## src/rtl/instr_sequencer_if.sv

```systemverilog
// Program-memory fetch channel and datapath control bundle of the instruction sequencer.
// The master side is the sequencer; the slave side is program memory plus the GPR datapath.
interface instr_sequencer_if #(
    parameter int ADDR_W = 8
);
    logic              imem_req;
    logic [ADDR_W-1:0] imem_addr;
    logic [31:0]       imem_rdata;
    logic              imem_valid;
    logic [31:0]       ir;
    logic              exec_busy;
    logic              gpr_wr_en;
    logic              halted;
    logic              illegal_op;
    logic [15:0]       retired;

    modport master (
        output imem_req, imem_addr, ir, exec_busy, gpr_wr_en, halted, illegal_op, retired,
        input  imem_rdata, imem_valid
    );

    modport slave (
        input  imem_req, imem_addr, ir, exec_busy, gpr_wr_en, halted, illegal_op, retired,
        output imem_rdata, imem_valid
    );
endinterface

```

## src/rtl/instr_sequencer.sv

```systemverilog
// Multi-cycle fetch/decode/execute controller for the 16-bit GPR datapath.
// Fetches one 32-bit word at a time into IR and strobes the register write once per instruction.
module instr_sequencer #(
    parameter int         ADDR_W     = 8,
    parameter int         MUL_CYCLES = 3,
    parameter logic [4:0] HALT_OP    = 5'b11111
) (
    input  logic              clk,
    input  logic              sys_rst,
    input  logic              start,
    instr_sequencer_if.master bus
);
    localparam logic [4:0] OP_MUL      = 5'b00100;
    localparam logic [4:0] OP_LAST_DEF = 5'b00100;
    localparam logic [3:0] MUL_LAST    = 4'(MUL_CYCLES - 1);

    typedef enum logic [2:0] {
        S_IDLE,
        S_FETCH,
        S_WAIT,
        S_DECODE,
        S_EXEC,
        S_HALT
    } state_t;

    state_t            state, state_n;
    logic [ADDR_W-1:0] pc;
    logic [31:0]       ir;
    logic [3:0]        cnt;
    logic [15:0]       retired;
    logic              illegal;
    logic [4:0]        opcode;

    logic req, busy, wr, halt_flag;
    logic pc_clear, pc_inc, ir_load, cnt_load, cnt_dec, ill_set, stats_clear;

    function automatic logic op_is_defined(input logic [4:0] op);
        return (op <= OP_LAST_DEF);
    endfunction

    // Remaining EXEC cycles after the first one.
    function automatic logic [3:0] exec_last(input logic [4:0] op);
        return (op == OP_MUL) ? MUL_LAST : 4'd0;
    endfunction

    assign opcode = ir[31:27];

    always_ff @(posedge clk) begin
        if (sys_rst) begin
            state <= S_IDLE;
        end else begin
            state <= state_n;
        end
    end

    always_comb begin
        state_n     = state;
        req         = 1'b0;
        busy        = 1'b0;
        wr          = 1'b0;
        halt_flag   = 1'b0;
        pc_clear    = 1'b0;
        pc_inc      = 1'b0;
        ir_load     = 1'b0;
        cnt_load    = 1'b0;
        cnt_dec     = 1'b0;
        ill_set     = 1'b0;
        stats_clear = 1'b0;
        unique case (state)
            S_IDLE: begin
                if (start) begin
                    pc_clear = 1'b1;
                    state_n  = S_FETCH;
                end
            end
            S_FETCH: begin
                req     = 1'b1;
                state_n = S_WAIT;
            end
            S_WAIT: begin
                if (bus.imem_valid) begin
                    ir_load = 1'b1;
                    state_n = S_DECODE;
                end
            end
            S_DECODE: begin
                // HALT_OP is checked first so it wins even if it overlaps a defined opcode.
                if (opcode == HALT_OP) begin
                    state_n = S_HALT;
                end else if (!op_is_defined(opcode)) begin
                    ill_set = 1'b1;
                    state_n = S_HALT;
                end else begin
                    cnt_load = 1'b1;
                    state_n  = S_EXEC;
                end
            end
            S_EXEC: begin
                busy = 1'b1;
                if (cnt != 4'd0) begin
                    cnt_dec = 1'b1;
                end else begin
                    wr      = 1'b1;
                    pc_inc  = 1'b1;
                    state_n = S_FETCH;
                end
            end
            S_HALT: begin
                halt_flag = 1'b1;
                if (start) begin
                    pc_clear    = 1'b1;
                    stats_clear = 1'b1;
                    state_n     = S_FETCH;
                end
            end
            default: begin
                state_n = S_IDLE;
            end
        endcase
    end

    always_ff @(posedge clk) begin
        if (sys_rst) begin
            pc      <= '0;
            ir      <= '0;
            cnt     <= '0;
            retired <= '0;
            illegal <= 1'b0;
        end else begin
            if (pc_clear) begin
                pc <= '0;
            end else if (pc_inc) begin
                pc <= pc + ADDR_W'(1);
            end
            if (ir_load) begin
                ir <= bus.imem_rdata;
            end
            if (cnt_load) begin
                cnt <= exec_last(opcode);
            end else if (cnt_dec) begin
                cnt <= cnt - 4'd1;
            end
            if (stats_clear) begin
                retired <= '0;
                illegal <= 1'b0;
            end else begin
                if (wr) begin
                    retired <= retired + 16'd1;
                end
                if (ill_set) begin
                    illegal <= 1'b1;
                end
            end
        end
    end

    assign bus.imem_req   = req;
    assign bus.imem_addr  = pc;
    assign bus.ir         = ir;
    assign bus.exec_busy  = busy;
    assign bus.gpr_wr_en  = wr;
    assign bus.halted     = halt_flag;
    assign bus.illegal_op = illegal;
    assign bus.retired    = retired;
endmodule

```

## src/flat_wrapper.sv

```systemverilog
// flat-port wrapper written by rule: the top's interface ports become plain ports
module instr_sequencer_flat 
#(
    parameter int         ADDR_W     = 8,
    parameter int         MUL_CYCLES = 3,
    parameter logic [4:0] HALT_OP    = 5'b11111
)
  (clk, sys_rst, start, bus_imem_req, bus_imem_addr, bus_ir, bus_exec_busy, bus_gpr_wr_en, bus_halted, bus_illegal_op, bus_retired, bus_imem_rdata, bus_imem_valid);
  instr_sequencer_if #(.ADDR_W(ADDR_W)) bus_i ();
  input  logic clk;
  input  logic sys_rst;
  input  logic start;
  output wire logic [$bits(bus_i.imem_req)-1:0] bus_imem_req;
  output wire logic [$bits(bus_i.imem_addr)-1:0] bus_imem_addr;
  output wire logic [$bits(bus_i.ir)-1:0] bus_ir;
  output wire logic [$bits(bus_i.exec_busy)-1:0] bus_exec_busy;
  output wire logic [$bits(bus_i.gpr_wr_en)-1:0] bus_gpr_wr_en;
  output wire logic [$bits(bus_i.halted)-1:0] bus_halted;
  output wire logic [$bits(bus_i.illegal_op)-1:0] bus_illegal_op;
  output wire logic [$bits(bus_i.retired)-1:0] bus_retired;
  input wire logic [$bits(bus_i.imem_rdata)-1:0] bus_imem_rdata;
  input wire logic [$bits(bus_i.imem_valid)-1:0] bus_imem_valid;
  assign bus_imem_req = bus_i.imem_req;
  assign bus_imem_addr = bus_i.imem_addr;
  assign bus_ir = bus_i.ir;
  assign bus_exec_busy = bus_i.exec_busy;
  assign bus_gpr_wr_en = bus_i.gpr_wr_en;
  assign bus_halted = bus_i.halted;
  assign bus_illegal_op = bus_i.illegal_op;
  assign bus_retired = bus_i.retired;
  assign bus_i.imem_rdata = bus_imem_rdata;
  assign bus_i.imem_valid = bus_imem_valid;
  instr_sequencer #(.ADDR_W(ADDR_W), .MUL_CYCLES(MUL_CYCLES), .HALT_OP(HALT_OP)) u_core (.clk(clk), .sys_rst(sys_rst), .start(start), .bus(bus_i));
endmodule
```

## config.mk

```make
export PLATFORM = ihp-sg13g2
export DESIGN_NAME = instr_sequencer_flat
export DESIGN_NICKNAME = d
export VERILOG_FILES = /design/src/rtl/instr_sequencer_if.sv /design/src/rtl/instr_sequencer.sv /design/src/flat_wrapper.sv
export SDC_FILE = /design/constraint.sdc
export NUM_CORES = 1
export LEC_CHECK = 0
export ABC_AREA = 1
export CORE_MARGIN = 17
export CORE_UTILIZATION = 25
export DETAILED_ROUTE_END_ITERATION = 8
export DONT_BUFFER_PORTS = 1
export PLACE_DENSITY_LB_ADDON = 0.08
export SLEW_MARGIN = 5
export SYNTH_ARGS = -nofsm -noshare
export SYNTH_HDL_FRONTEND = slang
export SYNTH_SLANG_ARGS = --single-unit
```

## constraint.sdc

```tcl
create_clock -name clk -period 1.9 [get_ports clk]
set_clock_uncertainty 0.2 [all_clocks]
set_input_delay 0.095 -clock clk [delete_from_list [all_inputs] [get_ports clk]]
set_output_delay 0.095 -clock clk [all_outputs]
set_load 0.02 [all_outputs]
```

## ihp-sg13g2_excerpts/config.mk

```make
# Excerpt of ihp-sg13g2/config.mk
# A value set with ?= is a default, which the design's own settings replace.
export DONT_USE_CELLS += \
sg13g2_lgcp_1 \
sg13g2_sighold \
sg13g2_slgcp_1 \
sg13g2_dfrbp_2
export IO_PLACER_V ?= Metal2
export IO_PLACER_H ?= Metal3
export MIN_ROUTING_LAYER    ?= Metal2
export MAX_ROUTING_LAYER    ?= Metal5
```

## ihp-sg13g2_excerpts/tech.lef

```lef
# Excerpt of ihp-sg13g2/lef/sg13g2_tech.lef
LAYER Metal2
  TYPE ROUTING ;
  DIRECTION VERTICAL ;
  PITCH 0.48 ;
  WIDTH 0.20 ;
END Metal2
LAYER Metal3
  TYPE ROUTING ;
  DIRECTION HORIZONTAL ;
  PITCH 0.42 ;
  WIDTH 0.20 ;
END Metal3
LAYER Metal4
  TYPE ROUTING ;
  DIRECTION VERTICAL ;
  PITCH 0.48 ;
  WIDTH 0.20 ;
END Metal4
LAYER Metal5
  TYPE ROUTING ;
  DIRECTION HORIZONTAL ;
  PITCH 0.42 ;
  WIDTH 0.20 ;
END Metal5
# Excerpt of ihp-sg13g2/lef/sg13g2_stdcell.lef
SITE CoreSite
  CLASS CORE ;
  SIZE 0.48 BY 3.78 ;
END CoreSite
```

## ihp-sg13g2_excerpts/setRC.tcl

```tcl
# Excerpt of ihp-sg13g2/setRC.tcl
# Resistance in kohm and capacitance in pF, per um of wire. Final timing uses extracted values instead.
set_layer_rc -layer Metal2 -resistance 2.53519E-03 -capacitance 1.69121E-04
set_layer_rc -layer Metal3 -resistance 1.54329E-03 -capacitance 1.82832E-04
set_layer_rc -layer Metal4 -resistance 6.31424E-04 -capacitance 1.66454E-04
set_layer_rc -layer Metal5 -resistance 6.84051E-04 -capacitance 8.57431E-05
set_wire_rc -signal -resistance 2.07259E-03 -capacitance 1.73072E-04
set_wire_rc -clock -resistance 2.48603E-03 -capacitance 1.44812E-04
```

## ihp-sg13g2_excerpts/cells.lib

```liberty
/* Parts of the Liberty data used for synthesis and timing (excerpt, values as in the source). It
   holds, for a selection of cell families, the type with the most total area after synthesis of the
   first run. It also covers part of the worst setup path after layout of the first run. Some of
   that path's arcs have their delay table, with only the index points near the path's slews and
   loads. Everything else is left out. */
/* ihp-sg13g2/lib/sg13g2_stdcell_typ_1p20V_25C.lib */
library (sg13g2_stdcell_typ_1p20V_25C) {
  delay_model : table_lookup;
  capacitive_load_unit (1,pf);
  leakage_power_unit : "1pW";
  time_unit : "1ns";
  voltage_unit : "1V";
  nom_temperature : 25;
  nom_voltage : 1.2;
  operating_conditions (sg13g2_stdcell_typ_1p20V_25C) {
    process : 1;
    temperature : 25;
    voltage : 1.2;
  }
  lu_table_template (TIMING_DELAY_7x7ds1) {
    variable_1 : input_net_transition;
    variable_2 : total_output_net_capacitance;
  }
  cell (sg13g2_a21oi_1) {
    area : 9.072;
    cell_leakage_power : 114.477;
    pin (Y) {
      direction : "output";
      function : "!((A1*A2)+B1)";
    }
    pin (A1) {
      direction : "input";
      capacitance : 0.00301392;
    }
    pin (A2) {
      direction : "input";
      capacitance : 0.00304949;
    }
    pin (B1) {
      direction : "input";
      capacitance : 0.00287829;
    }
  }
  cell (sg13g2_dfrbpq_1) {
    area : 48.9888;
    cell_leakage_power : 510.516;
    pin (Q) {
      direction : "output";
      function : "IQ";
      timing () {
        related_pin : "CLK";
        timing_sense : non_unate;
        timing_type : rising_edge;
        cell_fall (TIMING_DELAY_7x7ds1) {
          index_1 ("0.0186, 0.0966, 0.174");
          index_2 ("0.001, 0.0234, 0.039");
          values ( \
            "0.154285, 0.209118, 0.243731", \
            "0.191894, 0.246853, 0.281603", \
            "0.217177, 0.272107, 0.306819" \
          );
        }
      }
    }
    pin (CLK) {
      direction : "input";
      capacitance : 0.00276968;
    }
    pin (D) {
      direction : "input";
      capacitance : 0.00141962;
    }
    pin (RESET_B) {
      direction : "input";
      capacitance : 0.00508666;
    }
    ff (IQ,IQN) {
      clear : "RESET_B'";
      clocked_on : "CLK";
      next_state : "D";
    }
  }
  cell (sg13g2_inv_1) {
    area : 5.4432;
    cell_leakage_power : 63.0032;
    pin (Y) {
      direction : "output";
      function : "!(A)";
    }
    pin (A) {
      direction : "input";
      capacitance : 0.00286745;
    }
  }
  cell (sg13g2_nand4_1) {
    area : 10.8864;
    pin (Y) {
      direction : "output";
      function : "!(A*B*C*D)";
      timing () {
        related_pin : "A";
        timing_sense : negative_unate;
        timing_type : combinational;
        cell_fall (TIMING_DELAY_7x7ds1) {
          index_1 ("0.0186, 0.0966, 0.174, 0.3294");
          index_2 ("0.001, 0.0234, 0.039");
          values ( \
            "0.0571422, 0.23621, 0.358715", \
            "0.0832838, 0.269501, 0.392465", \
            "0.101703, 0.302745, 0.426483", \
            "0.128065, 0.362824, 0.492718" \
          );
        }
      }
    }
    pin (A) {
      direction : "input";
      capacitance : 0.00287103;
    }
    pin (B) {
      direction : "input";
      capacitance : 0.00301034;
    }
    pin (C) {
      direction : "input";
      capacitance : 0.00302907;
    }
    pin (D) {
      direction : "input";
      capacitance : 0.00299934;
    }
  }
  cell (sg13g2_nor2_2) {
    area : 10.8864;
    pin (Y) {
      direction : "output";
      function : "!(A+B)";
      timing () {
        related_pin : "A";
        timing_sense : negative_unate;
        timing_type : combinational;
        cell_rise (TIMING_DELAY_7x7ds1) {
          index_1 ("0.0186, 0.0966");
          index_2 ("0.001, 0.0234");
          values ( \
            "0.0393946, 0.106203", \
            "0.0627281, 0.136898" \
          );
        }
      }
    }
    pin (A) {
      direction : "input";
      capacitance : 0.00580332;
    }
    pin (B) {
      direction : "input";
      capacitance : 0.00560432;
    }
  }
  cell (sg13g2_nor2b_2) {
    area : 12.7008;
    pin (Y) {
      direction : "output";
      function : "!(A+!B_N)";
      timing () {
        related_pin : "B_N";
        timing_sense : positive_unate;
        timing_type : combinational;
        cell_rise (TIMING_DELAY_7x7ds1) {
          index_1 ("0.0186, 0.0966, 0.174");
          index_2 ("0.001, 0.0468, 0.078");
          values ( \
            "0.0785573, 0.213982, 0.30378", \
            "0.116584, 0.252127, 0.34221", \
            "0.14183, 0.278166, 0.368214" \
          );
        }
      }
    }
    pin (A) {
      direction : "input";
      capacitance : 0.00567165;
    }
    pin (B_N) {
      direction : "input";
      capacitance : 0.00268047;
    }
  }
}
```

Use of the excerpt's cells after synthesis of the first run
Instances and area: dfrbpq_1 (count 64, total area 3135.3 sq um); inv_1 (count 67, total area 364.7 sq um); a21oi_1 (count 40, total area 362.9 sq um); nor2_2 (count 3, total area 32.7 sq um); nor2b_2 (count 2, total area 25.4 sq um); nand4_1 (count 2, total area 21.8 sq um); other types (15) (count 156, total area 1322.7 sq um); all cells (count 334, total area 5265.4 sq um).

Worst setup path after layout of the first run, arc by arc
Loads are pin plus wire capacitance. Wire resistance can move a delay away from a plain table lookup.

Kind: register to register. Clock arrival at the launching flip-flop: 0.2899 ns.

Arc by arc: dfrbpq_1 (arc CLK -> Q, transitions rise -> fall, input wire delay 0.0000 ns, input slew 0.0260 ns, load capacitance 0.0170 pF, arc delay 0.1969 ns); nor2_2 (arc A -> Y, transitions fall -> rise, input wire delay 0.0001 ns, input slew 0.0600 ns, load capacitance 0.0212 pF, arc delay 0.1155 ns); nand2_2 (arc A -> Y, transitions rise -> fall, input wire delay 0.0002 ns, input slew 0.1057 ns, load capacitance 0.0063 pF, arc delay 0.0643 ns); nor2_2 (arc B -> Y, transitions fall -> rise, input wire delay 0.0000 ns, input slew 0.0455 ns, load capacitance 0.0133 pF, arc delay 0.0782 ns); nand3_1 (arc A -> Y, transitions rise -> fall, input wire delay 0.0001 ns, input slew 0.0738 ns, load capacitance 0.0158 pF, arc delay 0.1569 ns); nor3_2 (arc C -> Y, transitions fall -> rise, input wire delay 0.0003 ns, input slew 0.1529 ns, load capacitance 0.0072 pF, arc delay 0.1103 ns); nand4_1 (arc A -> Y, transitions rise -> fall, input wire delay 0.0000 ns, input slew 0.0985 ns, load capacitance 0.0126 pF, arc delay 0.1806 ns); nor3_2 (arc C -> Y, transitions fall -> rise, input wire delay 0.0001 ns, input slew 0.1782 ns, load capacitance 0.0243 pF, arc delay 0.2016 ns); nand3_1 (arc A -> Y, transitions rise -> fall, input wire delay 0.0004 ns, input slew 0.1962 ns, load capacitance 0.0103 pF, arc delay 0.1604 ns); nand2b_2 (arc B -> Y, transitions fall -> rise, input wire delay 0.0001 ns, input slew 0.1300 ns, load capacitance 0.0035 pF, arc delay 0.0481 ns); nor2b_2 (arc B_N -> Y, transitions rise -> rise, input wire delay 0.0000 ns, input slew 0.0381 ns, load capacitance 0.0022 pF, arc delay 0.0917 ns).

Arrival time: 1.6958 ns. Data required time: 1.8715 ns. Path slack: 0.1756 ns.

==> impl_metrics.ini, run 1 <==
[power_and_ir_drop]
power.ir.vdd_worst_v = 0.00241
proportion_of_power_drawn_by_combinational_gates_pct = 5.5
swShare_pct = 17.0
pwr-share-clk_pct = 44.0
p_leak_nw = 847
power.net_switching_mw = 0.673
p_total_mw = 3.95
intPower_mw = 3.28
power.density_cell_area_nw_per_um2 = 548
seq_power_share_pct = 50.4

[setup_path]
r2r_path_start = u_core.cnt[1]
end_kind = flip-flop
timing.critical_path.required_ns = 1.87
critical_path_peak_fanout = 6
worstReg2RegEnd = u_core.bus.retired[15]
critical_path_class = reg2reg
worstRegToRegCells = 10
worst_path_dominant_cell_family = simple AND/OR/NAND/NOR gates
cpPeakStageDelay_ns = 0.20
worstPathCellList = nor2_2, nand2_2, nor2_2, nand3_1, nor3_2, nand4_1, nor3_2, nand3_1, nand2b_2, nor2b_2
timing.critical_path.depth = 10
worst_path_max_delay_cell = dfrbpq_1
cp_bufs_invs = 0
cp-start-kind = flip-flop
reg2reg_setup_slack_ns = 0.18
critical_path_arrival_ns = 1.70

[timing]
timing.final.setup_violations = 0
setup_repair_after_global_routing_missed_its_margin = no
slew_headroom_pct = 82.4
final-max-slew-violation-count = 0
fin_crit_ns = 1.72
post-route-period-util_pct = 90.8
setup_tns_ns = 0
drv_fanout = 1
final_hold_violating_endpoints = 0
tightestPinTransition_ns = 0.442
fmaxAchievable_mhz = 580

[die]
floorplan.core_area_um2 = 20200
design.portCount = 97
die_area_um2 = 32100
floorplan.die.width_um = 179
fp-row-count = 37
die_height_um = 179
initial_core_util_pct = 26.1
tapcell.inserted = 0

[flow_run]
timing.max_cap.violations = 0

[synthesis]
yosys.cell_types.count = 21
synth-seq-cells = 64
synth_area_per_cell_um2 = 15.8
synth-warning-count = 1
syn_area_um2 = 5270
netlist_instances = 334
most_area_hungry_cell_type_in_the_yosys_netlist = dfrbpq_1
synth.area.top_cells = dfrbpq_1 (60%), inv_1 (6.9%), a21oi_1 (6.9%)
synth_top_cell_area_share_pct = 59.5
yosysSeqAreaShare_pct = 59.5

[clock_tree]
tritoncts = built
cts.sinks = 64
worst_setup_hold_path_clk_slew_ns = 0.03
clock_tree.htree_level_count = 4
postCtsSetupRepairBufs = 0
clock_latency_ns = 0.29
cts-buffers-inserted = 17
clock_path_buffers = 2
cts_root_buf = buf_8

[outcome]
run_status = complete, but fails checks
violations_in_the_final_reports = max-fanout violations

[place]
dpl.hpwl_um = 8420
post_dp_cell_area_um2 = 5860
routability_congestion_estimate_from_global_placement = 0.540
placement.io_buffers = 0

[layout]
post_route_cell_area_um2 = 7210
post_route_cells_drive_above_1_share_pct = 6.62
most-common-layout-cells = inv_1 (67), dfrbpq_1 (64), tiehi (64)
antenna_cells = 0
layout.cells.most_common = inv_1
final_core_utilization_pct = 35.7
area_growth_syn_to_layout_pct = 36.9
finalNetCount = 506

[worst_hold_path]
whs_endpoint = u_core.bus.imem_addr[0]
whs_path_depth = 3
timing.hold.worst.class = in2reg
holdCritStartpoint = start

[global_route]
grt_start_max_net_pins = 17
grt_usage_pct = 4.78
antenna_found_initial = 0
number_of_global_route_vias_before_repair = 2467
grt_overflow_total = 0
global_route_wire_length_before_repair_um = 16500

[route]
dr_total_vias = 2343
routed_wirelength_um = 10700
drc = 0
routedWlPerCell_um = 23.0
firstDrtPassIters = 4
first_iter_violations = 65
routed_via_count_divided_by_cell_count = 5.01
final_ant_viol_nets = 0
[per-stage QoR]
stage	worst slack, ns	hold WS, ns	std cells
detailed placement	0.143	-0.0387	415
finish	0.176	0.0502	468
global placement	0.162	-0.0411	415
floorplan	0.338	-0.0492	397
CTS	0.130	0.0443	468
global route	0.0208	0.0906	468
[synthesized netlist by cell type, drive strengths merged]
library cell   n
inv           67
dfrbpq        64
a21oi         40
nor2          39
o21ai         35
nor3          31
nand2         23
buf           12
nand3          7
nor2b          7
and2           2
nand4          2
a221oi         1
a22oi          1
and3           1
nand2b         1
tiehi          1
[layout make-up]
| class | count | area [um^2] |
|---|---|---|
| Clock buffer | 17 | 749 |
| Tie cell | 64 | 464 |
| Multi-Input combinational cell | 190 | 1680 |
| Inverter | 67 | 365 |
| Fill cell | 1328 | 13000 |
| Timing Repair Buffer | 66 | 815 |
| Sequential cell | 64 | 3140 |
[metal layers]
metal	vias to the layer above	wire length (um)	part of all wire (%)	track usage [%]
Metal1	1330	-	-	-
Metal2	1003	5750	54	11.4
Metal3	10	4970	46	8.08
Metal4	0	31	0.29	0
Metal5	-	0	0	0
[cell families (layout without fill, tap and decap cells)]
| kind of cell | after synthesis | in the layout | synth area share (%) |
|---|---|---|---|
| AO/OA/AOI/OAI | 77 | 77 | 13.4 |
| buffers and inverters | 79 | 150 | 8.58 |
| flip-flops | 64 | 64 | 59.5 |
| other | 1 | 64 | 0.138 |
| AND/OR/NAND/NOR | 113 | 113 | 18.3 |
[repair_timing]
| action | 4_1_cts | 5_1_grt |
|---|---|---|
| endpoints found under the hold margin | 49 | 0 |
| resized for setup | 0 | 2 |
| endpoints found under the setup margin | 0 | 1 |
| hold buffers | 36 | 0 |
[worst max path at each step]
stage,endpoint,start,slack (ns)
floorplan,u_core.bus.retired[15],u_core.bus.retired[3],0.34
global placement,u_core.bus.imem_addr[7],u_core.cnt[1],0.16
detailed placement,u_core.bus.imem_addr[7],u_core.cnt[1],0.14
CTS,u_core.bus.imem_addr[7],u_core.cnt[1],0.13
global route,u_core.bus.retired[15],u_core.state[0],0.02
finish,u_core.bus.retired[15],u_core.cnt[1],0.18
[power groups by stage]
stage	sequential, mW	combinational, mW	clock, mW
6_report	1.99	0.219	1.74
5_1_grt	2.00	0.251	1.85
4_1_cts	2.00	0.221	1.79
3_5_place_dp	2.01	0.167	0
3_3_place_gp	2.01	0.167	0
2_1_floorplan	1.99	0.126	0
[registers in the layout, summed over array words and instances, names as in the netlist]
signal	count
u_core.bus.illegal_op	1
u_core.bus.imem_addr	8
u_core.bus.ir	32
u_core.bus.retired	16
u_core.cnt	4
u_core.state	3
[worst reg2reg max path, stage delays in order (launching register included)]
cell,delay [ns]
dfrbpq_1,0.20
nor2_2,0.12
nand2_2,0.06
nor2_2,0.08
nand3_1,0.16
nor3_2,0.11
nand4_1,0.18
nor3_2,0.20
nand3_1,0.16
nand2b_2,0.05
nor2b_2,0.09
No activity file was read; power rests on OpenSTA's default activity.
==> inputs of run 2 (changes only) <==
--- a/config.mk
+++ b/config.mk
@@ -8,6 +8,7 @@
 export ABC_AREA = 1
 export CORE_MARGIN = 17
 export CORE_UTILIZATION = 25
+export CTS_BUF_LIST = sg13g2_buf_4
 export DETAILED_ROUTE_END_ITERATION = 8
 export DONT_BUFFER_PORTS = 1
 export PLACE_DENSITY_LB_ADDON = 0.08
==> run 2 against run 1 <==
The flow still finishes with violations (max-fanout violations). Register-to-register slack about the same. Clock power fell by 63%. Power decreased by 28%. Cell area fell by 7.0%. Maximum frequency about the same. Non-clock buffer count stayed put. Sequential share of layout area increased by 3.3 points. Critical path depth stayed put. Clock-buffer cell count unchanged. Utilization is 2.5 points lower.
==> impl_metrics.ini, run 2 (same netlist as run 1, synthesis figures left out) <==
[route]
routed_wirelength_um = 10700
routedWlPerCell_um = 22.9
dr_total_vias = 2375
firstDrtPassIters = 4
final_ant_viol_nets = 0
route.metal4.wl_um = 53
drc = 0
route.layer.metal2.wl_um = 5670
routed_via_count_divided_by_cell_count = 5.07
wl_metal3_um = 4990
first_iter_violations = 67

[setup_path]
worst_path_max_delay_cell = dfrbpq_1
reg2reg_setup_slack_ns = 0.18
worstRegToRegCells = 10
r2r_path_start = u_core.cnt[1]
end_kind = flip-flop
cpPeakStageDelay_ns = 0.20
worstReg2RegEnd = u_core.bus.retired[15]
critical_path_arrival_ns = 1.68
timing.critical_path.required_ns = 1.86
cp-start-kind = flip-flop
critical_path_class = reg2reg
critical_path_peak_fanout = 6
worstPathCellList = nor2_2, nand2_2, nor2_2, nand3_1, nor3_2, nand4_1, nor3_2, nand3_1, nand2b_2, nor2b_2

[layout]
fillerInstances = 1366
antenna_cells = 0
post_route_cells_drive_above_1_share_pct = 6.62
most-common-layout-cells = inv_1 (67), dfrbpq_1 (64), tiehi (64)
final_cells = 468
max_flop_register = u_core.bus.ir
area_growth_syn_to_layout_pct = 27.3
layout.cells.most_common = inv_1
largest_register_ff_count = 32
finalNetCount = 506

[clock_tree]
cts_root_buf = buf_4
postCtsSetupRepairBufs = 0
clock_path_buffers = 2
clock_tree.htree_level_count = 4
tritoncts = built
cts-buffers-inserted = 17
worst_setup_hold_path_clk_slew_ns = 0.04
clock_latency_ns = 0.28
cts.sinks = 64

[timing]
tightestPinTransition_ns = 0.445
post-route-period-util_pct = 90.7
slew_headroom_pct = 82.3
fin_crit_ns = 1.72
drv_fanout = 1
final-max-slew-violation-count = 0
setup_tns_ns = 0
fmaxAchievable_mhz = 580
final_hold_violating_endpoints = 0
timing.final.setup_violations = 0
setup_repair_after_global_routing_missed_its_margin = no

[place]
routability_congestion_estimate_from_global_placement = 0.540
dpl.hpwl_um = 8420
placement.io_buffers = 0
dpl.cell_count = 415

[die]
design.portCount = 97
floorplan.core_area_um2 = 20200
tapcell.inserted = 0
floorplan.die.width_um = 179
die_area_um2 = 32100
die_height_um = 179
fp-row-count = 37
initial_core_util_pct = 26.1

[global_route]
grt_start_max_net_pins = 17
grt_overflow_total = 0
number_of_global_route_vias_before_repair = 2470
antenna_found_initial = 0
global_route_wire_length_before_repair_um = 16400
grt_usage_pct = 4.74

[worst_hold_path]
holdCritStartpoint = start
whs_path_depth = 3
timing.hold.worst.class = in2reg
whs_endpoint = u_core.bus.imem_addr[0]

[outcome]
violations_in_the_final_reports = max-fanout violations
run_status = complete, but fails checks

[power_and_ir_drop]
power.density_cell_area_nw_per_um2 = 425
power.ir.vdd_worst_v = 0.00171
p_leak_nw = 861

[flow_run]
timing.max_cap.violations = 0
run 2: cell types whose count changed in the layout (fill, tap and decap cells not counted):
cell	before	now
buf_4	1	18
buf_8	1	0
buf_16	16	0
run 2: layer usage:
metal   global-route usage, %  vias to the layer above  share of wire [%]
Metal1                      -                     1330                  -
Metal3                   8.13                       21                 47
Metal4                      0                        0               0.49
Metal2                   11.2                     1024                 53
Metal5                      0                        -                  0
run 2: area by class of cell:
| cell class | count | area (um^2) | share of cell area [%] |
|---|---|---|---|
| inverters | 67 | 365 | 5.44 |
| clock buffers | 17 | 247 | 3.68 |
| multi-input cells | 190 | 1680 | 25.0 |
| flip-flops and latches | 64 | 3140 | 46.8 |
| tie cells | 64 | 464 | 6.93 |
| repair buffers | 66 | 815 | 12.2 |
run 2: worst max-delay path: cells and delay by family, from the launching register on:
kind | cells | cell delay [ns]
flops | 1 | 0.20
simple gates | 10 | 1.20
run 2: through the flow:
step           area, um^2  util, %  hold WS (ns)  power (mW)  setup WS [ns]
6_report             6700     33.2        0.0666        2.85          0.177
5_1_grt              6700     33.2        0.0888        2.99        0.00741
4_1_cts              6700     33.1        0.0653        2.90          0.125
3_5_place_dp         5860     29.0       -0.0387        2.18          0.143
3_3_place_gp         5860     29.0       -0.0411        2.18          0.162
2_1_floorplan        5720        -       -0.0492        2.12          0.338
run 2: repair_timing:
action                     4_1_cts  5_1_grt
setup endpoints to repair        0        1
hold buffers                    36        0
resized for setup                0        2
hold endpoints to repair        49        0
run 2: where the power goes:
group,switching [mW],internal (mW)
sequential,0.0704,1.92
clock,0.318,0.325
combinational,0.123,0.0966
run 2: worst max-delay path by stage:
stage	end	start
global placement	u_core.bus.imem_addr[7]	u_core.cnt[1]
global route	u_core.bus.retired[15]	u_core.state[1]
finish	u_core.bus.retired[15]	u_core.cnt[1]
detailed placement	u_core.bus.imem_addr[7]	u_core.cnt[1]
CTS	u_core.bus.imem_addr[7]	u_core.cnt[1]
floorplan	u_core.bus.retired[15]	u_core.bus.retired[3]
==> inputs of run 3 (changes only) <==
--- a/config.mk
+++ b/config.mk
@@ -5,7 +5,7 @@
 export SDC_FILE = /design/constraint.sdc
 export NUM_CORES = 1
 export LEC_CHECK = 0
-export ABC_AREA = 1
+export ABC_AREA = 0
 export CORE_MARGIN = 17
 export CORE_UTILIZATION = 25
 export CTS_BUF_LIST = sg13g2_buf_4
==> run 3 against run 2 <==
Area after synthesis increased by 13%. Flip-flop and latch count unchanged. Die area increased by 10%. Global-route usage increased by 0.40 points. Worst hold slack got worse by 0.041 ns. Largest cell class unchanged. Critical path depth decreased by 3. The run still ends with max-fanout violations unresolved.
==> impl_metrics.ini, run 3 <==
[synthesis]
syn_area_um2 = 5930
yosys.cell_types.count = 35
synth_top_cell_area_share_pct = 52.9
synth.area.top_cells = dfrbpq_1 (53%), nand2_1 (9.2%), a21oi_1 (6.7%)
yosysSeqAreaShare_pct = 52.9
yosys.cell_count.top_type = nand2_1
synth_area_per_cell_um2 = 16.5
netlist_instances = 359
synth_top_cells_by_count = nand2_1 (75), dfrbpq_1 (64), a21oi_1 (44)
synth-warning-count = 1
synth-seq-cells = 64
synth-main-ff-cell = dfrbpq_1
most_area_hungry_cell_type_in_the_yosys_netlist = dfrbpq_1

[setup_path]
timing.critical_path.required_ns = 1.88
cpPeakStageDelay_ns = 0.38
cp-start-kind = flip-flop
critical_path_arrival_ns = 1.62
worstRegToRegCells = 7
end_kind = flip-flop
reg2reg_setup_slack_ns = 0.26
critical_path_peak_fanout = 8
worstReg2RegEnd = u_core.bus.ir[15]
worst_path_max_delay_cell = dlygate4sd3_1
worst_path_dominant_cell_family = buffers and inverters
cp_bufs_invs = 3
critical_path_class = reg2reg
worstPathCellList = nor2b_1, nand3_1, buf_2, buf_2, nand2_1, a21oi_1, dlygate4sd3_1
cpMostUsedCell = buf_2
r2r_path_start = u_core.state[1]
worstSetupStartpoint = u_core.state[1]

[global_route]
global_route_wire_length_before_repair_um = 19800
globalRoutemetal3Util_pct = 8.89
peak_usage_layer_in_the_global_routing_report = Metal2
metal2_usage_pct = 12.0
grt_usage_pct = 5.14
number_of_global_route_vias_before_repair = 2827
antenna_found_initial = 0
grtUsagemetal4_pct = 0
grt_start_max_net_pins = 40
grt_overflow_total = 0

[place]
placement.io_buffers = 0
routability_congestion_estimate_from_global_placement = 0.519
post_dp_cell_area_um2 = 6250
dpl.hpwl_um = 9420

[route]
routedWlPerCell_um = 26.6
routed_wirelength_um = 12800
first_iter_violations = 74
dr_total_vias = 2636
final_ant_viol_nets = 0
firstDrtPassIters = 4
routed_via_count_divided_by_cell_count = 5.46
drc = 0

[power_and_ir_drop]
power.ir.vdd_worst_v = 0.00188
power.density_cell_area_nw_per_um2 = 396
p_total_mw = 2.85
p_leak_nw = 1020

[clock_tree]
postCtsResizedCells = 0
worst_setup_hold_path_clk_slew_ns = 0.04
clock_latency_ns = 0.30
cts_root_buf = buf_4
cts-buffers-inserted = 17
tritoncts = built
clock_path_buffers = 2
cts.sinks = 64
clock_tree.htree_level_count = 4

[worst_hold_path]
timing.hold.worst.class = in2reg
whs_path_depth = 4
holdCritStartpoint = bus_imem_valid
whs_endpoint = u_core.bus.ir[16]

[layout]
max_flop_register = u_core.bus.ir
antenna_cells = 0
post_route_cells_drive_above_1_share_pct = 6.63
finalNetCount = 521
final_core_utilization_pct = 31.0
layout.cells.most_common = nand2_1
largest_register_ff_count = 32
area_growth_syn_to_layout_pct = 21.4
most-common-layout-cells = nand2_1 (75), dfrbpq_1 (64), tiehi (64)
post_route_cell_area_um2 = 7200

[timing]
tightestPinTransition_ns = 0.409
setup_repair_after_global_routing_missed_its_margin = no
timing.final.setup_violations = 0
post-route-period-util_pct = 86.3
final_hold_violating_endpoints = 0
drv_fanout = 1
fin_crit_ns = 1.64
final.hold.worst_slack_ns = 0.0255
final-max-slew-violation-count = 0
setup_tns_ns = 0
slew_headroom_pct = 83.7
fmaxAchievable_mhz = 610

[die]
initial_core_util_pct = 25.5
tapcell.inserted = 0
floorplan.core_area_um2 = 23200
design.portCount = 97
die_area_um2 = 35300
die_height_um = 188
fp-row-count = 40
floorplan.die.width_um = 188

[outcome]
run_status = complete, but fails checks
violations_in_the_final_reports = max-fanout violations

[flow_run]
timing.max_cap.violations = 0
==> run 3: area by class of cell <==
type                    count  area, um^2
clock buffers              17         247
fillers                  1561       16000
inverters                  24         134
multi-input cells         246        2350
flip-flops and latches     64        3140
tie cells                  64         464
repair buffers             68         865
==> run 3: how the worst max path moves through the flow <==
stage / endpoint / slack, ns / depth (start not counted)
after floorplan: u_core.bus.retired[11] / 0.59 / 5
after CTS: u_core.bus.ir[15] / 0.02 / 7
final: u_core.bus.ir[15] / 0.26 / 7
after global placement: u_core.bus.retired[10] / 0.33 / 5
after detailed placement: u_core.bus.retired[14] / 0.33 / 5
after global routing: u_core.state[0] / 0.17 / 6
==> run 3: worst min-delay path, cell delays in order <==
cell and delay, ns:
and3_1 0.15, buf_1 0.14, nand2_1 0.05, a21oi_1 0.05
==> run 3: routing by layer <==
metal / part of all wire [%] / routed length, um
Metal5: 0 / 0
Metal4: 0.29 / 37
Metal3: 47 / 6080
Metal2: 52 / 6720
==> run 3: metrics by stage <==
step | worst slack, ns | std cells
final | 0.261 | 483
after detailed placement | 0.334 | 419
after floorplan | 0.591 | 422
after global routing | 0.166 | 483
after global placement | 0.333 | 419
after CTS | 0.0236 | 476
==> run 3: cell families (layout without fill, tap and decap cells) <==
logic type,count (synthesis),after routing,synth area share [%]
buffers and inverters,48,109,7.35
xor gates and xnor gates,7,7,1.71
DFF,64,64,52.9
other,1,64,0.122
muxes,11,11,3.37
and+or+nand+nor,164,164,24.3
AOI/OAI and AO/OA,64,64,10.2
==> run 3: where the power goes <==
part           total, mW  switching, mW  internal [mW]
Clock              0.656          0.331          0.325
Sequential          1.95         0.0567           1.89
Combinational      0.247          0.138          0.109
Total               2.85          0.525           2.33
==> run 3: timing repair <==
item	CTS	global route
hold buffers	40	0
setup endpoints to repair	0	1
setup buffers	0	1
hold endpoints to repair	51	0
